## src/rtl/lfsr_encrypt_engine.sv

```systemverilog
// Transmit-side LFSR encryptor: writes a PAD_CHAR preamble followed by the plaintext,
// each character XORed with a 6-bit maximal-length LFSR stream, one character per clock.
module lfsr_encrypt_engine #(
  parameter int unsigned N        = 64,
  parameter logic [7:0]  MSG_BASE = 8'd0,
  parameter logic [7:0]  ENC_BASE = 8'd64,
  parameter logic [7:0]  PAD_CHAR = 8'h5F
) (
  input  logic       clk,
  input  logic       init_n,
  input  logic       start,
  input  logic [2:0] tap_sel,
  input  logic [5:0] seed,
  input  logic [3:0] pre_len,
  output logic [7:0] raddr,
  input  logic [7:0] data_in,
  output logic       wr_en,
  output logic [7:0] waddr,
  output logic [7:0] data_out,
  output logic       busy,
  output logic       done,
  output logic       err
);

  typedef enum logic [1:0] {IDLE, RUN, DONE} state_t;

  state_t      state_q;
  logic [7:0]  raddr_q;
  logic [7:0]  waddr_q;
  logic        wr_en_q;
  logic        busy_q;
  logic        done_q;
  logic        err_q;
  logic [5:0]  lfsr_q;
  logic [6:0]  k_q;
  logic [5:0]  taps_q;
  logic [3:0]  preLen_q;

  logic [5:0]  reqTaps;
  logic        reqOk;
  logic [6:0]  kNext;
  logic [6:0]  preLen7;
  logic [5:0]  lfsrNext;
  logic [7:0]  raddrNext;
  logic        lastChar;
  logic [7:0]  plain;

  always_comb begin
    reqTaps = 6'h21;
    case (tap_sel)
      3'd0:    reqTaps = 6'h21;
      3'd1:    reqTaps = 6'h2D;
      3'd2:    reqTaps = 6'h30;
      3'd3:    reqTaps = 6'h33;
      3'd4:    reqTaps = 6'h36;
      3'd5:    reqTaps = 6'h39;
      default: reqTaps = 6'h21;
    endcase
  end

  assign reqOk = (tap_sel <= 3'd5) && (seed != 6'd0) &&
                 (pre_len >= 4'd7) && (pre_len <= 4'd12);

  assign preLen7  = {3'b000, preLen_q};
  assign kNext    = k_q + 7'd1;
  assign lfsrNext = {lfsr_q[4:0], ^(lfsr_q & taps_q)};
  assign lastChar = (k_q == 7'(N - 1));

  // Read address runs one character ahead so data_in lines up with the next write.
  assign raddrNext = (kNext >= preLen7) ? (MSG_BASE + {1'b0, kNext - preLen7}) : MSG_BASE;

  assign plain    = (k_q < preLen7) ? PAD_CHAR : data_in;
  assign data_out = wr_en_q ? (plain ^ {2'b00, lfsr_q}) : 8'h00;

  assign raddr = raddr_q;
  assign waddr = waddr_q;
  assign wr_en = wr_en_q;
  assign busy  = busy_q;
  assign done  = done_q;
  assign err   = err_q;

  always_ff @(posedge clk or negedge init_n) begin
    if (!init_n) begin
      state_q  <= IDLE;
      raddr_q  <= 8'd0;
      waddr_q  <= 8'd0;
      wr_en_q  <= 1'b0;
      busy_q   <= 1'b0;
      done_q   <= 1'b0;
      err_q    <= 1'b0;
      lfsr_q   <= 6'd0;
      k_q      <= 7'd0;
      taps_q   <= 6'd0;
      preLen_q <= 4'd0;
    end else begin
      case (state_q)
        IDLE, DONE: begin
          if (start) begin
            if (reqOk) begin
              taps_q   <= reqTaps;
              preLen_q <= pre_len;
              lfsr_q   <= seed;
              k_q      <= 7'd0;
              state_q  <= RUN;
              busy_q   <= 1'b1;
              done_q   <= 1'b0;
              err_q    <= 1'b0;
              wr_en_q  <= 1'b1;
              waddr_q  <= ENC_BASE;
              raddr_q  <= MSG_BASE;
            end else begin
              err_q   <= 1'b1;
              done_q  <= 1'b0;
              state_q <= IDLE;
            end
          end
        end
        RUN: begin
          k_q     <= kNext;
          lfsr_q  <= lfsrNext;
          waddr_q <= ENC_BASE + {1'b0, kNext};
          raddr_q <= raddrNext;
          if (lastChar) begin
            state_q <= DONE;
            wr_en_q <= 1'b0;
            busy_q  <= 1'b0;
            done_q  <= 1'b1;
          end
        end
        default: state_q <= IDLE;
      endcase
    end
  end

endmodule

```

## config.mk

```make
export PLATFORM = asap7
export DESIGN_NAME = lfsr_encrypt_engine
export DESIGN_NICKNAME = d
export VERILOG_FILES = /design/src/rtl/lfsr_encrypt_engine.sv
export SDC_FILE = /design/constraint.sdc
export NUM_CORES = 1
export LEC_CHECK = 0
export BUFFER_PORTS_ARGS = -buffer_cell BUFx4_ASAP7_75t_R
export CAP_MARGIN = 20
export CORE_MARGIN = 1.2
export CORE_UTILIZATION = 61
export CORNER = TC
export CTS_BUF_LIST = BUFx8_ASAP7_75t_R BUFx16f_ASAP7_75t_R
export DETAILED_ROUTE_END_ITERATION = 7
export PLACE_DENSITY_LB_ADDON = 0.15
export SETUP_SLACK_MARGIN = 50.0
export SYNTH_ARGS = -nofsm -noshare
export SYNTH_HDL_FRONTEND = slang
export SYNTH_SLANG_ARGS = --single-unit
```

## constraint.sdc

```tcl
# times in ps, capacitances in fF
create_clock -name clk -period 780 [get_ports clk]
set_input_delay 156 -clock clk [delete_from_list [all_inputs] [get_ports clk]]
set_output_delay 156 -clock clk [all_outputs]
set_load 3 [all_outputs]
```

==> results of run 1 <==
cell usage in the layout (no fill, tap or decap), drive strengths merged:
| cell | count |
|---|---|
| FA | 2 |
| AO33 | 1 |
| AOI21 | 6 |
| OR3 | 14 |
| OA211 | 4 |
| AND2 | 15 |
| BUF | 55 |
| OA21 | 6 |
| MAJ | 2 |
| TIEHI | 36 |
| OR4 | 7 |
| AOI22 | 1 |
| INV | 40 |
| NAND2 | 10 |
| AO22 | 1 |
| XOR2 | 4 |
| DFFASRHQN | 36 |
| AO221 | 2 |
| NOR2 | 12 |
| TIELO | 1 |
| AND4 | 4 |
| OAI21 | 8 |
| NAND3 | 1 |
| NOR3 | 2 |
| AO21 | 18 |
| AO32 | 5 |
| OR2 | 6 |
| AND3 | 9 |
| OAI22 | 6 |
| XNOR2 | 17 |
cell usage after synthesis:
cell         instances
OR4x1                2
NOR2x1              12
OR2x4                1
AO22x1               1
MAJx2                2
AO21x2               3
BUFx3                4
OR4x2                5
XOR2x2               4
INVx1               37
OA211x2              4
NAND3x1              1
OR3x1               14
OR2x2                5
AND4x2               1
AND3x1               8
OA21x2               6
XNOR2x1              5
TIEHIx1              1
NOR3x1               2
OAI21x1              8
OAI22x1              6
BUFx2                9
TIELOx1              1
AO33x2               1
BUFx6f               1
AND4x1               3
AOI21x1              6
DFFASRHQNx1         36
AND3x2               1
FAx1                 2
AOI22x1              1
AO221x1              2
AND2x2              15
NAND2x1             10
AO21x1              15
AO32x1               5
XNOR2x2             12
per-layer routing:
metal  track usage  part of all wire  up-vias
M3           0.176              0.49      201
M7               0                 0        -
M1               -                 -      945
M2           0.206              0.36     1365
M5          0.0248             0.027        0
M4          0.0255              0.12       22
M6               0                 0        0
logic make-up after synthesis:
group,count (synthesis),synth area share
fa+ha+maj,4,0.0194
compound gates,58,0.188
simple gates,80,0.217
flops,36,0.394
xor+xnor,21,0.0994
buf+inv,51,0.0800
other cells,2,0.00253
per-stage QoR:
stage / area, um^2 / total power, mW / setup WS, ps / utilization
finish: 42.7 / 0.454 / 250 / 0.787
global route: 42.7 / 0.471 / 240 / 0.787
CTS: 42.7 / 0.455 / 250 / 0.787
detailed placement: 41.7 / 0.412 / 302 / 0.767
global placement: 41.7 / 0.409 / 305 / 0.767
floorplan: 36.2 / 0.355 / 344 / -
state kept, by name, indices dropped and copies added (netlist names):
register,cells
taps_q,6
waddr,8
done,1
lfsr_q,6
state_q,2
preLen_q,4
raddr,7
err,1
busy,1
report_power, final:
part | total (mW) | internal (mW) | switching [mW]
logic | 0.294 | 0.157 | 0.137
clock network | 0.0420 | 0.0229 | 0.0192
registers | 0.118 | 0.0878 | 0.0298
worst paths after layout:
kind	endpoint	slack, ps	cells past startpoint	from
min reg2reg	taps_q[3]	56	1	taps_q[3]
min	taps_q[3]	56	1	taps_q[3]
min in group asynchronous	raddr[0]	121	1	init_n
max	data_out[1]	250	7	waddr[4]
max reg2reg	taps_q[2]	420	6	state_q[0]
max in group asynchronous	lfsr_q[5]	633	1	init_n
cell type report:
class                           count  area (um^2)
Clock buffer                        5        0.875
Clock inverter                      3        0.175
Fill cell                         292         11.6
Inverter                           37         1.62
Multi-Input combinational cell    163         18.1
Sequential cell                    36         13.6
Tap cell                           54         1.57
Tie cell                           37         1.62
Timing Repair Buffer               50         5.10
==> impl_metrics.py, run 1 <==
metrics = {
    "run_status": {
        "status": "finished, final reports clean",
    },
    "synthesis": {
        "postSynthAreaPerCell_um2": 0.137,
        "syn_area_um2": 34.6,
        "synth_top_cell_area_share": 0.394,
        "yosysWarnings": 1,
        "synthTopCellsByArea": "DFFASRHQNx1, XNOR2x2, INVx1, AND2x2, AO21x1",
        "synth_cells": 252,
        "yosys.cell_types.count": 38,
        "yosysSeqAreaShare": 0.394,
        "ys_seq_elements": 36,
        "yosys.area.top_type": "DFFASRHQNx1",
    },
    "die": {
        "placeableCoreArea_um2": 54.3,
        "dieArea_um2": 98.7,
        "die_x_um": 9.93,
        "start_util": 0.637,
        "die_h_um": 9.93,
        "row_count": 27,
        "ios": 52,
    },
    "placement": {
        "hpwlAfterDp_um": 544,
        "portBuffers": 50,
        "dp_cells": 377,
        "gp_congestion": 0.561,
    },
    "clock_network": {
        "clk_pin_slew_ps": 16,
        "root_buffer": "BUFx8",
        "cts_tree": "built",
        "clock_sinks": 36,
        "post_cts_resized": 0,
        "clk_latency_ps": 48,
        "clockBufferDepth": 2,
        "htreeDepth": 2,
        "cts_buffers": 5,
        "hold_buffers": 0,
        "cts_setup_buffers": 0,
    },
    "sta": {
        "slew_violations": 0,
        "worst_pin_slew_ps": 174,
        "rsz0062_at_grt": "no",
        "hold_ws_ps": 55.7,
        "slew_headroom": 0.455,
        "post-route-min-period_ps": 530,
        "fmax_ghz": 1.89,
        "finClkSkew_ps": 2.91,
        "setup_viol": 0,
        "hold_viol": 0,
        "post-route-period-util": 0.680,
        "setup_tns_ps": 0,
    },
    "layout": {
        "layout-drive-gt1-share": 0.353,
        "nets": 356,
        "diodes": 0,
        "areaGrowthSynthToFinish_pct": 23.4,
        "fin_cells": 385,
    },
    "route": {
        "first_pass_iters": 4,
        "drc": 0,
        "wl_m2_um": 248,
        "vias_per_cell": 6.58,
        "ant_nets": 0,
        "wl_um": 691,
        "wl_per_cell_um": 1.79,
        "vias": 2533,
        "route.m3.wl_um": 342,
        "m4_length_um": 81,
        "drt_iter0_drc": 45,
    },
    "worst_hold_path": {
        "hold_class": "reg -> reg",
    },
    "setup_path": {
        "crit_required_ps": 624,
        "path_buf_inv": 1,
        "crit_slowest_cell": "DFFASRHQNx1",
        "critical_path_class": "reg -> out",
        "cp_cell_sequence": "AND3x2 -> OA211x2 -> AO33x2 -> OR4x2 -> XNOR2x1 -> AND2x2 -> BUFx4",
        "crit_family": "simple AND/OR/NAND/NOR gates",
        "cp-start-kind": "flip-flop",
        "cp-end-kind": "primary output",
        "worstPathMaxFanout": 8,
        "arrival_ps": 374,
        "max_stage_delay_ps": 84,
    },
    "global_routing": {
        "grt_usage": 0.0887,
        "grt_start_max_net_pins": 37,
        "grt-ovfl-total": 0,
        "grt_pass1_vias": 2369,
        "grt_pass1_wl_um": 1130,
    },
    "power_and_ir_drop": {
        "irDropWorstVdd_uv": 2190,
        "leakage_nw": 31.4,
        "p_per_area_nw_per_um2": 10600,
    },
    "flow_run": {
        "drv_cap": 0,
    },
}
Note: power is estimated with default switching activity, not from simulation.
==> run 2, diff against run 1 <==
CORE_UTILIZATION = 51   (was 61)
clock period = 487 ps   (was 780 ps; I/O delays follow)
==> run 2 against run 1 <==
  * Setup slack worse by 200 ps
  * Combinational power up 76%
  * Critical path depth unchanged
  * Count of clock-buffer cells in the layout up 2
  * Sequential power up 50%
  * Sequential cell count unchanged
  * Utilization down 9.3 points
  * Design area up 3.7%
  * Clock skew down 0.29 ps
  * Clock power up 93%
  * Critical path type unchanged
  * Critical endpoint is now data_out[3]
  * Largest cell class unchanged
==> impl_metrics.py, run 2 (synthesis gave the netlist of run 1 again) <==
metrics = {
    "setup_path": {
        "cp-start-kind": "flip-flop",
        "rrSetupSlack_ps": 128,
        "r2r-end": "raddr[5]",
        "worstPathMaxFanout": 6,
        "rr_worst_depth": 8,
        "crit_required_ps": 390,
        "r2r-start": "waddr[2]",
        "cp-end-kind": "primary output",
        "critical_path_class": "reg -> out",
        "arrival_ps": 337,
    },
    "power_and_ir_drop": {
        "seqPwrFrac": 0.228,
        "irDropWorstVdd_uv": 4330,
        "leakage_nw": 33.7,
        "p_comb_frac": 0.667,
        "switching_share": 0.398,
        "p_int_mw": 0.466,
        "p_switching_mw": 0.309,
        "p_per_area_nw_per_um2": 17500,
        "clockPowerShare": 0.105,
    },
    "global_routing": {
        "grt_pass1_wl_um": 1140,
        "grt_start_max_net_pins": 37,
        "grt-ovfl-total": 0,
        "grt_pass1_vias": 2305,
        "grt_usage": 0.0786,
    },
    "die": {
        "die_x_um": 10.6,
        "row_count": 29,
        "placeableCoreArea_um2": 63.8,
        "start_util": 0.542,
        "die_h_um": 10.6,
        "ios": 52,
        "dieArea_um2": 113,
    },
    "route": {
        "drc": 0,
        "wl_um": 725,
        "ant_nets": 0,
        "vias": 2610,
        "wl_per_cell_um": 1.81,
        "route.m3.wl_um": 343,
        "vias_per_cell": 6.53,
        "m4_length_um": 97,
        "first_pass_iters": 4,
        "wl_m2_um": 263,
        "drt_iter0_drc": 66,
    },
    "sta": {
        "rsz0062_at_grt": "yes",
        "setup_tns_ps": 0,
        "setup_viol": 0,
        "finClkSkew_ps": 2.63,
        "post-route-period-util": 0.893,
        "hold_viol": 0,
        "slew_headroom": 0.681,
        "post-route-min-period_ps": 435,
        "slew_violations": 0,
        "worst_pin_slew_ps": 102,
        "fmax_ghz": 2.30,
    },
    "clock_network": {
        "root_buffer": "BUFx8",
        "clk_latency_ps": 48,
        "clk_pin_slew_ps": 15,
        "clockBufferDepth": 2,
        "cts_tree": "built",
        "htreeDepth": 2,
        "cts_buffers": 5,
        "clock_sinks": 36,
    },
    "placement": {
        "hpwlAfterDp_um": 535,
        "place_area_um2": 42.0,
        "portBuffers": 50,
        "gp_congestion": 0.560,
    },
    "layout": {
        "mostFrequentLayoutCells": "BUFx4, DFFASRHQNx1, TIEHIx1",
        "final_common_cell": "BUFx4",
        "nets": 367,
        "diodes": 0,
        "largest_reg_flops": 8,
        "post-route-util": 0.694,
        "finalInstanceArea_um2": 44.3,
        "num-fill-cells": 363,
        "areaGrowthSynthToFinish_pct": 28.0,
        "layout-drive-gt1-share": 0.383,
    },
    "flow_run": {
        "drv_cap": 0,
    },
    "worst_hold_path": {
        "hold_end": "raddr[4]",
        "hp-start": "raddr[4]",
        "hold_class": "reg -> reg",
        "hold_path_depth": 1,
    },
    "run_status": {
        "status": "finished, final reports clean",
    },
}
-- run 2: cell count changes in the layout (fill, tap and decap cells not counted), sizes merged --
cell and delta:
INV -2, BUF +13
-- run 2: metal layers --
metal / vias to the layer above / part of all wire / global-route usage
M5: 0 / 0.029 / 0.0230
M6: 0 / 0 / 0
M2: 1398 / 0.36 / 0.189
M1: 967 / - / -
M4: 28 / 0.13 / 0.0265
M7: - / 0 / 0
M3: 217 / 0.47 / 0.147
-- run 2: per-stage QoR --
| step | std cells | hold WS (ps) | total power [mW] | setup slack (ps) |
|---|---|---|---|---|
| after floorplan | 287 | 54.1 | 0.568 | 110 |
| after global placement | 383 | 56.2 | 0.660 | 70.4 |
| after detailed placement | 383 | 57.2 | 0.664 | 68.2 |
| after CTS | 399 | 57.0 | 0.760 | 48.8 |
| after global routing | 400 | 57.7 | 0.804 | 47.7 |
| final | 400 | 56.5 | 0.775 | 52.2 |
-- run 2: area by class of cell --
class                           count  area (um^2)  area share
Clock inverter                      1       0.0729     0.00165
Clock buffer                        7         1.22      0.0276
Timing Repair Buffer               61         6.28       0.142
Sequential cell                    36         13.6       0.308
Inverter                           37         1.65      0.0372
Multi-Input combinational cell    163         18.1       0.409
Tie cell                           37         1.62      0.0365
Tap cell                           58         1.69      0.0382
-- run 2: worst max path at each step --
stage | start | to | slack [ps] | cells after the start
floorplan | waddr[4] | data_out[5] | 110 | 7
global placement | waddr[4] | data_out[0] | 70 | 7
detailed placement | waddr[4] | data_out[5] | 68 | 7
CTS | waddr[5] | data_out[0] | 49 | 7
global route | waddr[5] | data_out[3] | 48 | 7
finish | waddr[5] | data_out[3] | 52 | 7
-- run 2: power groups by stage --
stage          combinational, mW  sequential, mW  clock [mW]
2_1_floorplan              0.395           0.173           0
3_3_place_gp               0.473           0.187           0
3_5_place_dp               0.476           0.187           0
4_1_cts                    0.501           0.177      0.0814
5_1_grt                    0.540           0.180      0.0840
6_report                   0.517           0.177      0.0810
-- run 2: timing repair --
item | CTS | global route
endpoints found under the setup margin | 8 | 6
gates resized for setup | 2 | 11
hold buffers | 0 | 0
pin swaps | 4 | 7
setup buffers | 8 | 1
-- run 2: worst max-delay path, cell delays in order, from the launching register on --
cell and delay [ps]:
DFFASRHQNx1 63, AND3x2 26, OA211x2 35, AO33x2 51, OR4x2 50, XNOR2x1 21, AND2x2 22, BUFx6f 18
==> run 3, diff against run 2 <==
CORE_ASPECT_RATIO = 1.4   (was default)
==> run 3 against run 2 <==
  * Critical path depth is the same
  * Worst hold slack gained 0.33 ps
  * Design area increased by 0.59%
  * Combinational power about the same
  * Total power down 1.0%
  * Sequential share of layout area fell by 0.18 points
  * Setup slack lost 4.9 ps
  * Non-clock buffer count is the same
  * First-iteration DRC count fell by 41%
  * Routed wire length down 1.1%
  * Via count down 3.4%
  * Critical path type unchanged
==> impl_metrics.py, run 3 (synthesis gave the netlist of run 1 again) <==
metrics = {
    "run_status": {
        "status": "finished, final reports clean",
    },
    "sta": {
        "setup_tns_ps": 0,
        "fmax_ghz": 2.27,
        "setup_viol": 0,
        "rsz0062_at_grt": "yes",
        "hold_viol": 0,
        "fin_ws_ps": 47.3,
        "post-route-min-period_ps": 440,
        "worst_pin_slew_ps": 105,
        "hold_ws_ps": 56.9,
        "post-route-period-util": 0.903,
        "finClkSkew_ps": 2.26,
        "slew_violations": 0,
        "slew_headroom": 0.673,
    },
    "setup_path": {
        "cp_cell_sequence": "AND3x2 -> OA211x2 -> AO33x2 -> OR4x2 -> XNOR2x1 -> AND2x2 -> BUFx4",
        "crit_slowest_cell": "DFFASRHQNx1",
        "worstPathMaxFanout": 6,
        "critical_path_class": "reg -> out",
        "crit_required_ps": 390,
        "max_stage_delay_ps": 65,
        "cp-start-kind": "flip-flop",
        "cp-end-kind": "primary output",
        "arrival_ps": 342,
    },
    "die": {
        "ios": 52,
        "row_count": 35,
        "start_util": 0.530,
        "die_x_um": 9.36,
        "die_h_um": 12.2,
        "placeableCoreArea_um2": 65.3,
        "dieArea_um2": 114,
    },
    "clock_network": {
        "root_buffer": "BUFx8",
        "clk_latency_ps": 48,
        "clock_sinks": 36,
        "clockBufferDepth": 2,
        "cts_tree": "built",
        "hold_buffers": 0,
        "clk_pin_slew_ps": 15,
        "htreeDepth": 2,
        "cts_buffers": 5,
    },
    "placement": {
        "pre_cts_ws_ps": 66.2,
        "portBuffers": 50,
        "gp_congestion": 0.525,
        "hpwlAfterDp_um": 569,
        "place_area_um2": 42.3,
    },
    "layout": {
        "mostFrequentLayoutCells": "BUFx4, INVx1, DFFASRHQNx1, TIEHIx1",
        "diodes": 0,
        "largest_reg_flops": 8,
        "nets": 367,
        "areaGrowthSynthToFinish_pct": 28.7,
        "layout-drive-gt1-share": 0.380,
        "final_common_cell": "BUFx4",
        "post-route-util": 0.682,
        "finalInstanceArea_um2": 44.6,
    },
    "global_routing": {
        "grt_start_max_net_pins": 37,
        "grt_pass1_vias": 2474,
        "grt_pass1_wl_um": 1170,
        "grt_usage": 0.0807,
        "grt-ovfl-total": 0,
    },
    "route": {
        "first_pass_iters": 2,
        "wl_um": 717,
        "ant_nets": 0,
        "wl_per_cell_um": 1.74,
        "drc": 0,
        "vias_per_cell": 6.12,
        "vias": 2521,
        "drt_iter0_drc": 39,
    },
    "power_and_ir_drop": {
        "p_per_area_nw_per_um2": 17200,
        "leakage_nw": 33.6,
        "irDropWorstVdd_uv": 3050,
    },
    "worst_hold_path": {
        "hold_class": "reg -> reg",
    },
    "flow_run": {
        "drv_cap": 0,
    },
}
run 3: final cells by class:
class	instances	area, um^2
clock buffers	6	1.05
clock inverters	2	0.131
fillers	373	20.7
inverters	37	1.65
multi-input cells	163	18.1
flip-flops and latches	36	13.6
well taps	70	2.04
tie cells	37	1.62
repair buffers	61	6.31
run 3: repair_timing:
action | in CTS | in global routing
setup endpoints to repair | 8 | 6
gates resized for setup | 7 | 4
pin swaps | 9 | 3
cloned | 0 | 0
hold endpoints to repair | 0 | 0
setup buffers | 7 | 2
run 3: worst max-delay path, delay by kind of cell (launching register included):
family                    cells  cell delay [ps]
DFF                           1               65
buffers and inverters         1               28
AOI/OAI and AO/OA             2               85
and+or+nand+nor               3               94
xor gates and xnor gates      1               22
run 3: per-stage QoR:
step	total power, mW	instances
2_1_floorplan	0.568	287
3_3_place_gp	0.660	395
3_5_place_dp	0.665	395
4_1_cts	0.759	410
5_1_grt	0.796	412
6_report	0.767	412
run 3: final timing paths:
check	startpoint	endpoint	slack (ps)	depth (start not counted)
min in group asynchronous	init_n	waddr[1]	58	1
hold reg to reg	raddr[2]	raddr[2]	57	1
setup reg to reg	waddr[1]	raddr[5]	145	8
hold / removal	raddr[2]	raddr[2]	57	1
setup / recovery	waddr[7]	data_out[3]	47	7
max in group asynchronous	init_n	lfsr_q[5]	394	1
run 3: layer usage:
metal | wire length [um] | up-vias | track usage
M7 | 0 | - | 0
M6 | 0 | 0 | 0
M5 | 32 | 0 | 0.0317
M4 | 54 | 37 | 0.0229
M3 | 409 | 134 | 0.188
M2 | 220 | 1382 | 0.146
M1 | - | 968 | -
run 3: power breakdown:
group / total, mW / switching, mW / internal, mW
Sequential: 0.177 / 0.0359 / 0.141
Combinational: 0.516 / 0.239 / 0.277
Clock: 0.0743 / 0.0312 / 0.0431
Total: 0.767 / 0.306 / 0.461
